`config.mk`:
```
export PLATFORM = ihp-sg13g2
export DESIGN_NAME = fifo_serial_reader
export DESIGN_NICKNAME = d
export VERILOG_FILES = /design/src/rtl/fifo_serial_reader.sv
export SDC_FILE = /design/constraint.sdc
export NUM_CORES = 1
export LEC_CHECK = 0
export BUFFER_PORTS_ARGS = -buffer_cell sg13g2_buf_2
export CORE_ASPECT_RATIO = 0.8
export CORE_MARGIN = 18
export CORE_UTILIZATION = 39
export CTS_CLUSTER_SIZE = 8
export DETAILED_ROUTE_END_ITERATION = 10
export GPL_TIMING_DRIVEN = 0
export PLACE_DENSITY = 0.57
export SYNTH_ARGS = -nofsm -noshare
export SYNTH_HDL_FRONTEND = slang
export SYNTH_SLANG_ARGS = --single-unit
```
`constraint.sdc`:
```
create_clock -name clk -period 2.99 [get_ports clk]
set_input_delay 0.1495 -clock clk [delete_from_list [all_inputs] [get_ports clk]]
set_output_delay 0.1495 -clock clk [all_outputs]
set_load 0.05 [all_outputs]
```
`src/rtl/fifo_serial_reader.sv`:
```
// fifo_serial_reader: drains a synchronous-read FIFO and sends each word out
// as an asynchronous frame (start 0, DATA_WIDTH bits LSB-first, stop 1).
// Keeps a wrapping count of completed frames.
//
//   state | meaning
//   ------+-----------------------------------------------------------
//   IDLE  | line high, waiting for enable=1 and a non-empty FIFO
//   POP   | read strobe high for this single cycle
//   LOAD  | FIFO data valid; captured into the shift register at edge
//   START | start bit (0) for CLKS_PER_BIT cycles
//   DATA  | DATA_WIDTH data bits, LSB first, CLKS_PER_BIT cycles each
//   STOP  | stop bit (1); frame counted on its last cycle
module fifo_serial_reader #(
  parameter int CLKS_PER_BIT = 4,
  parameter int DATA_WIDTH   = 8
) (
  input  logic                  clk,
  input  logic                  rst_n,
  input  logic                  enable,
  input  logic                  empty,
  input  logic [DATA_WIDTH-1:0] dataOut,
  output logic                  read,
  output logic                  txd,
  output logic                  busy,
  output logic [7:0]            byteCount
);

  localparam int CW = (CLKS_PER_BIT > 1) ? $clog2(CLKS_PER_BIT) : 1;
  localparam int IW = (DATA_WIDTH > 1) ? $clog2(DATA_WIDTH) : 1;
  localparam logic [CW-1:0] BIT_LAST = CW'(CLKS_PER_BIT - 1);
  localparam logic [IW-1:0] IDX_LAST = IW'(DATA_WIDTH - 1);

  typedef enum logic [2:0] {
    IDLE  = 3'd0,
    POP   = 3'd1,
    LOAD  = 3'd2,
    START = 3'd3,
    DATA  = 3'd4,
    STOP  = 3'd5
  } state_t;

  state_t                state;
  logic [DATA_WIDTH-1:0] shift;
  logic [CW-1:0]         bit_cnt;
  logic [IW-1:0]         bit_idx;
  logic                  bit_end;
  logic                  can_pop;

  // Inputs only steer the next-state decision; outputs stay purely registered.
  assign bit_end = (bit_cnt == BIT_LAST);
  assign can_pop = enable & ~empty;

  // Frame sequencer with registered read/txd/busy and the frame counter.
  always_ff @(posedge clk or negedge rst_n) begin
    if (!rst_n) begin
      state     <= IDLE;
      shift     <= '0;
      bit_cnt   <= '0;
      bit_idx   <= '0;
      txd       <= 1'b1;
      read      <= 1'b0;
      busy      <= 1'b0;
      byteCount <= 8'd0;
    end else begin
      read <= 1'b0;
      case (state)
        IDLE: begin
          txd <= 1'b1;
          if (can_pop) begin
            state <= POP;
            read  <= 1'b1;
            busy  <= 1'b1;
          end
        end
        POP: begin
          state <= LOAD;
        end
        LOAD: begin
          shift   <= dataOut;
          txd     <= 1'b0;
          bit_cnt <= '0;
          state   <= START;
        end
        START: begin
          if (bit_end) begin
            bit_cnt <= '0;
            bit_idx <= '0;
            txd     <= shift[0];
            state   <= DATA;
          end else begin
            bit_cnt <= bit_cnt + CW'(1);
          end
        end
        DATA: begin
          if (bit_end) begin
            bit_cnt <= '0;
            if (bit_idx == IDX_LAST) begin
              txd   <= 1'b1;
              state <= STOP;
            end else begin
              // present the next bit while dropping the one just sent
              shift   <= shift >> 1;
              txd     <= shift[1];
              bit_idx <= bit_idx + IW'(1);
            end
          end else begin
            bit_cnt <= bit_cnt + CW'(1);
          end
        end
        STOP: begin
          if (bit_end) begin
            bit_cnt   <= '0;
            byteCount <= byteCount + 8'd1;
            // chain straight into the next pop to keep the gap at two cycles
            if (can_pop) begin
              state <= POP;
              read  <= 1'b1;
            end else begin
              state <= IDLE;
              busy  <= 1'b0;
            end
          end else begin
            bit_cnt <= bit_cnt + CW'(1);
          end
        end
        default: begin
          state <= IDLE;
          txd   <= 1'b1;
          busy  <= 1'b0;
        end
      endcase
    end
  end

endmodule

```
==> flow_metrics.tcl, run 1 <==
set metrics [dict create \
    fin_crit_sh_pct 45.3 \
    grt_remaining_overflow 0 \
    drc 0 \
    place_congestion 0.482 \
    start_util_pct 41.8 \
    slew_violations 0 \
    synth_area_um2 2550 \
    hold_ws_ns 0.129 \
    powerDensity_nw_per_um2 416 \
    ys_seq_area_share_pct 51.8 \
    dieArea_um2 13700 \
    cp_max_fo 8 \
    path_cells "buf_8 -> buf_1 -> nor2b_2 -> nand4_1 -> a21oi_2 -> mux2_1" \
    finClkSkew_ns 0.00682 \
    ys_ff_latch 27 \
    cts_tree "built" \
    vdd_drop_max_mv 3.31 \
    via_per_inst 6.11 \
    cts.sinks 27 \
    cp_slowest_cell "a21oi_2" \
    max_slew_margin_pct 90.3 \
    drive_gt1_share_pct 19.3 \
    first_pass_iters 4 \
    pre_cts_slack_ns 1.65 \
    status "completed" \
    diodes 0 \
    vias 1075 \
    synth_top_area_share_pct 51.8 \
    grt_pass1_vias 1205 \
    core_um2 6110 \
    cpPeakStageDelay_ns 0.24 \
    critPathBufInv 2 \
    worst-path-stages 6 \
    worstSetupPathType "flip-flop to flip-flop" \
    fin_ws_ns 1.63 \
    rsz0062_at_grt "false" \
    tightest_slew_ns 0.243 \
    postRouteAntennaNets 0 \
    initialDrtViolationCount 79 \
    worstPathArrival_ns 1.43 \
    cts_buffers 5 \
    post-route-min-period_ns 1.36 \
    endpoint_kind "flip-flop" \
    synth.avg_cell_area_um2 18.5 \
    crit_family "simple AND/OR/NAND/NOR gates" \
    yosys_warnings 1 \
    wl_metal3_um 1970 \
    syn-num-nets 150 \
    fin_tns_setup_ns 0 \
    grt_max_degree 9 \
    p_total_w 0.00121 \
    cts_setup_buffers 0 \
    holdBufCountCts 0 \
    hpwl_um 3320 \
    synthTopCellsByArea "dfrbpq_1 (52%), mux2_1 (12%), o21ai_1 (5.0%), xnor2_1 (3.4%), nand2_1 (2.8%)" \
    track_usage_pct 4.69 \
    area_delta_synth_final_pct 13.7 \
    holdPathStages 3 \
    htree_levels 2 \
    die_h_um 108 \
    worstHoldPathType "primary input to flip-flop" \
    power_leakage_nw 215 \
    wl_metal2_um 2230 \
    nets 189 \
    worstRegToRegCells 6 \
    die_w_um 126 \
    fmax_mhz 738 \
    path_clk_slew_ns 0.05 \
    num_rows 18 \
    finalWirelength_um 4230 \
    synthCells 138 \
    max_cap_violations 0 \
    synth.largest_area_cell "dfrbpq_1" \
    hold_viol 0 \
    clockRootBuffer "buf_4" \
    cp.required_ns 3.07 \
    grt_pass1_wl_um 7260 \
    clockBufferDepth 2 \
    cts_resized 0 \
    io_buffers 22 \
    antenna_found_initial 0 \
    clkLatencyLatePin_ns 0.20 \
    wire_per_inst_um 24.1 \
    nWellTaps 0 \
    crit_path_start_kind "flip-flop" \
    ys_types 26 \
    route.metal4.wl_um 38 \
    setup_viol 0 \
    drv_fanout 0 \
    io_pins 23 \
]
==> where the power goes <==
group / switching [W] / internal (W) / total, W
Sequential: 0.0000435 / 0.000633 / 0.000677
Combinational: 0.000198 / 0.000193 / 0.000391
Clock: 0.0000756 / 0.0000629 / 0.000139
==> state kept, by name, summed over array words and instances, names as in the netlist <==
name and cells:
shift 8, busy 1, bit_idx 3, byteCount 8, state 3, read 1, txd 1, bit_cnt 2
==> synth_stat cells <==
| cell | n |
|---|---|
| dfrbpq_1 | 27 |
| mux2_1 | 17 |
| o21ai_1 | 14 |
| nand2_1 | 10 |
| nor2_1 | 8 |
| nand2b_1 | 7 |
| xnor2_1 | 6 |
| inv_1 | 5 |
| a21oi_1 | 4 |
| buf_1 | 4 |
| nand3_1 | 4 |
| nand4_1 | 4 |
| nor3_1 | 4 |
| a22oi_1 | 3 |
| nand3b_1 | 3 |
| nor2b_1 | 3 |
| xor2_1 | 3 |
| and2_1 | 2 |
| buf_2 | 2 |
| buf_8 | 2 |
| a21o_1 | 1 |
| a21oi_2 | 1 |
| a221oi_1 | 1 |
| nor2b_2 | 1 |
| nor3_2 | 1 |
| or2_1 | 1 |
==> cell families after synthesis <==
family,after synthesis,share of synthesized area [%]
xor gates and xnor gates,9,5.12
buffers and inverters,13,4.76
muxes,17,12.1
and+or+nand+nor,48,16.9
DFF,27,51.8
AOI/OAI and AO/OA,24,9.31
==> worst register-to-register path, delay by kind of cell, from the launching register on <==
kind	cells	stage delay (ns)
AO/OA/AOI/OAI	1	0.24
multiplexers	1	0.21
AND/OR/NAND/NOR	2	0.34
flip-flops	1	0.21
buffers and inverters	2	0.23
==> worst paths after layout <==
path                         startpoint           end  slack [ns]
hold reg to reg            byteCount[7]  byteCount[7]        0.28
hold / removal               dataOut[7]      shift[7]        0.13
max in group asynchronous         rst_n          read        2.40
setup / recovery               state[2]      shift[1]        1.63
min in group asynchronous         rst_n      state[0]        0.29
setup reg to reg               state[2]      shift[1]        1.63
==> layer usage <==
layer	vias up	part of all wire, %	GRT usage [%]
Metal1	576	-	-
Metal2	487	53	11.3
Metal3	12	46	7.79
Metal4	0	0.90	0
Metal5	-	0	0
==> metrics by stage <==
step                      instances  instance area (um2)  util [%]
final                           176                 2900      47.5
after global routing            176                 2900      47.5
after CTS                       176                 2900      47.5
after detailed placement        170                 2830      46.3
after global placement          160                 2750      45.1
after floorplan                 138                 2550         -
==> final cells by class <==
| cell class | instances | area [um2] |
|---|---|---|
| multi-input combinational | 98 | 1110 |
| clock inverter | 1 | 5.44 |
| clock buffer | 5 | 72.6 |
| sequential | 27 | 1320 |
| buffer | 8 | 94.3 |
| inverter | 5 | 27.2 |
| fill | 357 | 3200 |
| timing repair buffer | 32 | 272 |
==> cell usage in the layout (no fill, tap or decap), types with 5 or more instances in the layout <==
cell       n
dfrbpq_1  27
buf_2     24
mux2_1    17
buf_1     14
o21ai_1   14
nand2_1   10
nor2_1     8
nand2b_1   7
inv_1      6
xnor2_1    6
buf_4      5
(Power assumes the default switching activity.)
==> run 2, diff against run 1 <==
Settings changed: ABC_AREA set to 1.
Clock period 2.99 ns to 1.26 ns, I/O delays scaled along.
==> run 2 against run 1 <==
Flip-flop and latch count did not move. Sequential power grew to 2.5 times the previous value. Clock-buffer cell count unchanged. Cell area up 1.7%. Die area up 0.19%. Register-to-register slack worse by 1.5 ns. Clock skew rose by 0.0043 ns. Synthesized area increased by 0.28%. Non-clock buffer count fell by 3. Final cell count is 23% higher. First-iteration DRC count down 15%. Via count is 17% higher. Highest routed layer is now Metal5.
==> flow_metrics.tcl, run 2 <==
set metrics [dict create \
    status "completed" \
    synth_xor_area_share_pct 2.83 \
    yosys_warnings 1 \
    setup_viol 0 \
    clkLatencyLatePin_ns 0.20 \
    final_cell_mix "nand2_1 (37), inv_1 (26), dfrbpq_1 (25), buf_2 (23), o21ai_1 (18)" \
    hold_viol 0 \
    wl_metal2_um 2410 \
    track_usage_pct 4.68 \
    fillers 382 \
    post-route-min-period_ns 1.13 \
    path_cells "inv_2 -> nor3_2 -> nand3_1 -> nand2_2 -> buf_8 -> buf_2 -> nand2_1 -> o21ai_1" \
    first_pass_iters 4 \
    drive_gt1_share_pct 19.4 \
    rsz0062_at_grt "false" \
    nets 229 \
    ys_seq_area_share_pct 51.7 \
    num_rows 18 \
    slew_violations 0 \
    synth.avg_cell_area_um2 14.5 \
    synth_compound_area_share_pct 11.2 \
    ys_types 22 \
    dieArea_um2 13700 \
    synth_mux_area_share_pct 0 \
    htree_levels 2 \
    io_pins 23 \
    wl_metal3_um 1910 \
    fin_ws_ns 0.126 \
    top_regs "byteCount: 8 flops, shift: 8 flops" \
    cpPeakStageDelay_ns 0.24 \
    syn-num-nets 188 \
    synth_top_area_share_pct 51.7 \
    place_congestion 0.462 \
    route.metal4.wl_um 188 \
    regArea_um2 1330 \
    synthCells 176 \
    crit_path_start_kind "flip-flop" \
    final_common_cell "nand2_1" \
    synthTopCellsByArea "dfrbpq_1 (52%), nand2_1 (11%), o21ai_1 (6.4%), inv_1 (5.5%), nand3_1 (4.6%)" \
    diodes 0 \
    pre_cts_slack_ns -0.196 \
    grt_pass1_vias 1208 \
    wire_per_inst_um 20.9 \
    clockBufferDepth 2 \
    clockRootBuffer "buf_4" \
    worstPathArrival_ns 1.20 \
    grt_max_degree 9 \
    io_buffers 22 \
    endpoint_kind "flip-flop" \
    worstHoldPathType "primary input to flip-flop" \
    yosys.area_share.simple_pct 25.9 \
    powerDensity_nw_per_um2 1060 \
    start_util_pct 41.7 \
    synth.largest_area_cell "dfrbpq_1" \
    max_cap_violations 0 \
    yosysMostFrequentCell "nand2_1" \
    postRouteAntennaNets 0 \
    drv_fanout 0 \
    power_leakage_nw 210 \
    nWellTaps 0 \
    die_h_um 108 \
    vdd_drop_max_mv 8.58 \
    fin_crit_sh_pct 90.0 \
    synth_comb_area_leader "simple AND/OR/NAND/NOR gates" \
    synth_area_um2 2560 \
    multi_input_area_um2 1030 \
    tightest_slew_ns 0.247 \
    worstSetupPathType "flip-flop to flip-flop" \
    hpwl_um 3470 \
    critPathBufInv 3 \
    cts.sinks 27 \
    max_slew_margin_pct 90.2 \
    grt_remaining_overflow 0 \
    drc 0 \
    die_w_um 127 \
    finClkSkew_ns 0.0111 \
    grt_pass1_wl_um 7240 \
    finalWirelength_um 4510 \
    area_delta_synth_final_pct 15.4 \
    core_um2 6140 \
    cts_buffers 5 \
    synth_common_cells "nand2_1 (39), dfrbpq_1 (27), inv_1 (26), o21ai_1 (18), nor2_1 (15)" \
    antenna_found_initial 0 \
    path_clk_slew_ns 0.05 \
    fin_util_pct 48.1 \
    ys_ff_latch 27 \
    via_per_inst 5.84 \
    cp_slowest_cell "dfrbpq_2" \
    synth_flop_cell "dfrbpq_1" \
    initialDrtViolationCount 67 \
    vias 1262 \
    cp_max_fo 8 \
    cts_tree "built" \
    crit_family "simple AND/OR/NAND/NOR gates" \
    fmax_mhz 882 \
    cp.required_ns 1.33 \
]
run 2: changes by cell type in the layout (fill, tap and decap cells not counted), sizes merged, moves of 4 or more:
cell | previous run | this run
nand2 | 10 | 40
inv | 6 | 29
mux2 | 17 | 0
nand3 | 4 | 13
nor2 | 8 | 16
a21oi | 5 | 10
nand2b | 7 | 2
o21ai | 14 | 18
run 2: through the flow:
stage	TNS, ns	area (um2)	hold slack, ns	total power, W	cells
after global placement	-0.0331	2760	0.239	0.00271	198
after CTS	0	2900	0.0372	0.00311	212
after detailed placement	-1.00	2800	0.247	0.00276	204
final	0	2950	0.0433	0.00314	216
after global routing	0	2950	0.0318	0.00334	216
after floorplan	0	2560	0.160	0.00250	176
run 2: cell families after synthesis:
| family | after synthesis |
|---|---|
| AOI/OAI and AO/OA | 31 |
| DFF | 27 |
| xor gates and xnor gates | 5 |
| buffers and inverters | 31 |
| and+or+nand+nor | 82 |
run 2: worst register-to-register path, stage by stage (launching register included):
cell      delay (ns)
dfrbpq_2        0.24
inv_2           0.10
nor3_2          0.11
nand3_1         0.14
nand2_2         0.11
buf_8           0.10
buf_2           0.11
nand2_1         0.06
o21ai_1         0.04
run 2: final timing paths:
check	start	to	slack (ns)	cells after the start
max in group asynchronous	rst_n	byteCount[3]	0.67	3
min in group asynchronous	rst_n	state[1]	0.20	2
max	state[2]	shift[3]	0.13	8
min	dataOut[7]	shift[7]	0.04	3
max reg2reg	state[2]	shift[3]	0.13	8
min reg2reg	txd	txd	0.29	2
run 2: metal layers:
metal   up-vias  share of wire (%)  global-route usage (%)
Metal2      541                 53                    11.8
Metal3       55                 42                    7.26
Metal5        -              0.044                       0
Metal4        2                4.2                   0.168
Metal1      664                  -                       -
run 2: cell type report:
class	instances	share of cell area, %
inverters	28	5.47
multi-input cells	118	34.9
flip-flops and latches	27	44.9
repair buffers	34	10.3
clock inverters	1	0.184
plain buffers	3	1.84
clock buffers	5	2.46
run 2: repair_timing:
| item | in CTS | in global routing |
|---|---|---|
| endpoints found under the hold margin | 0 | 0 |
| pin swaps | 2 | 2 |
| setup buffers | 2 | 4 |
| endpoints found under the setup margin | 7 | 14 |
| resized for setup | 1 | 5 |
| hold buffers | 0 | 0 |
run 2: report_power, final:
group | switching [W] | total [W] | internal [W]
Clock | 0.000189 | 0.000339 | 0.000150
Sequential | 0.000120 | 0.00171 | 0.00159
Combinational | 0.000680 | 0.00109 | 0.000407
==> run 3, diff against run 2 <==
Settings changed: CELL_PAD_IN_SITES_DETAIL_PLACEMENT set to 0, CELL_PAD_IN_SITES_GLOBAL_PLACEMENT set to 1, CORE_UTILIZATION 39 to 44, CTS_CLUSTER_SIZE 8 to not set, PLACE_DENSITY 0.57 to 0.79.
==> run 3 against run 2 <==
Flip-flop and latch count stayed put. Final cell count is the same. Die area shrank 7.9%. Sequential share of layout area grew 0.22 points. Cell area is 0.49% lower. Largest cell class unchanged.
==> flow_metrics.tcl, run 3 (same netlist as run 2, synthesis figures left out) <==
set metrics [dict create \
    vias 1264 \
    wl_metal2_um 2340 \
    fin_crit_sh_pct 93.5 \
    die_h_um 104 \
    pre_cts_slack_ns -0.184 \
    status "completed" \
    hold_viol 0 \
    fin_tns_setup_ns 0 \
    core_um2 5460 \
    vdd_drop_max_mv 9.11 \
    post-route-min-period_ns 1.18 \
    htree_levels 2 \
    hold_ws_ns 0.0372 \
    grt_pass1_wl_um 7400 \
    tightest_slew_ns 0.242 \
    holdBufCountCts 0 \
    io_buffers 22 \
    fmax_mhz 849 \
    route.metal4.wl_um 165 \
    crit_path_start_kind "flip-flop" \
    min_from "dataOut[7]" \
    drc 0 \
    grt_pass1_vias 1277 \
    metal4_usage_pct 0 \
    hpwl_um 3480 \
    postRouteAntennaNets 0 \
    startpoint "state[1]" \
    power_leakage_nw 166 \
    place_congestion 0.473 \
    cts_buffers 5 \
    diodes 0 \
    clockRootBuffer "buf_4" \
    nWellTaps 0 \
    first_pass_iters 4 \
    dieArea_um2 12600 \
    setup_viol 0 \
    final_common_cell "nand2_1" \
    finClkSkew_ns 0.00501 \
    nets 229 \
    busiest_layer "Metal2" \
    timing.rr.start "state[1]" \
    cp.required_ns 1.33 \
    max_slew_margin_pct 90.4 \
    num_rows 17 \
    io_pins 23 \
    worstSetupPathType "flip-flop to flip-flop" \
    fin_ws_ns 0.0824 \
    start_util_pct 46.9 \
    max_cap_violations 0 \
    grt_remaining_overflow 0 \
    path_clk_slew_ns 0.05 \
    worstHoldPathType "primary input to flip-flop" \
    cts.sinks 27 \
    fin_util_pct 53.8 \
    final_cell_mix "nand2_1 (38), inv_1 (26), dfrbpq_1 (25), buf_2 (23), o21ai_1 (18)" \
    top_regs "byteCount: 8 flops, shift: 8 flops" \
    drive_gt1_share_pct 18.5 \
    antenna_found_initial 0 \
    final_area_um2 2940 \
    via_per_inst 5.85 \
    worstPathArrival_ns 1.25 \
    grt_max_degree 9 \
    place_area_um2 2800 \
    cp_max_fo 8 \
    slew_violations 0 \
    initialDrtViolationCount 72 \
    endpoint_kind "flip-flop" \
    metal2_usage_pct 13.4 \
    area_delta_synth_final_pct 14.8 \
    track_usage_pct 5.36 \
    drv_fanout 0 \
    fillers 338 \
    clkLatencyLatePin_ns 0.20 \
    clockBufferDepth 2 \
    powerDensity_nw_per_um2 1070 \
    wire_per_inst_um 21.1 \
    die_w_um 121 \
    grt_util_metal3_pct 8.56 \
    finalWirelength_um 4560 \
    wl_metal3_um 2040 \
    cts_tree "built" \
]
==> run 3: cell types whose count changed in the layout (fill, tap and decap cells not counted) <==
cell | before | now
nand2_2 | 3 | 2
buf_1 | 10 | 12
nand2_1 | 37 | 38
nor2_2 | 1 | 2
nor2_1 | 15 | 14
buf_4 | 7 | 5
==> run 3: cell type report <==
class / count / area [um2] / share of cell area (%)
buffer: 3 / 54.4 / 1.85
clock buffer: 5 / 72.6 / 2.47
clock inverter: 1 / 5.44 / 0.185
inverter: 28 / 161 / 5.49
multi-input combinational: 118 / 1030 / 35.1
sequential: 27 / 1330 / 45.1
timing repair buffer: 34 / 288 / 9.81
==> run 3: critical path, cell delays in order, from the launching register on <==
cell and delay (ns):
dfrbpq_2 0.25, nor2_1 0.14, nand2_1 0.16, buf_1 0.13, buf_1 0.14, o21ai_1 0.11, nand2_1 0.07, o21ai_1 0.04
==> run 3: routing by layer <==
metal	part of all wire, %	vias to the layer above
Metal3	45	31
Metal1	-	668
Metal5	0.066	-
Metal4	3.6	2
Metal2	51	563
==> run 3: worst paths after layout <==
path	slack (ns)	end	cells after the start
min in group asynchronous	0.22	state[2]	2
max in group asynchronous	0.47	byteCount[7]	4
setup reg to reg	0.08	shift[3]	7
hold / removal	0.04	shift[7]	3
setup / recovery	0.08	shift[3]	7
hold reg to reg	0.29	txd	2
==> run 3: power by group <==
| part | internal, W | switching [W] |
|---|---|---|
| combinational | 0.000411 | 0.000674 |
| sequential | 0.00159 | 0.000122 |
| clock | 0.000149 | 0.000184 |
| total | 0.00215 | 0.000980 |
==> run 3: stage by stage <==
stage / cells / power (W)
2_1_floorplan: 176 / 0.00250
3_3_place_gp: 198 / 0.00271
3_5_place_dp: 204 / 0.00276
4_1_cts: 213 / 0.00311
5_1_grt: 216 / 0.00334
6_report: 216 / 0.00313
==> run 3: repair_timing <==
item                       4_1_cts  5_1_grt
resized for setup                1        5
setup buffers                    3        3
setup endpoints to repair        8        8
pin swaps                        3        1
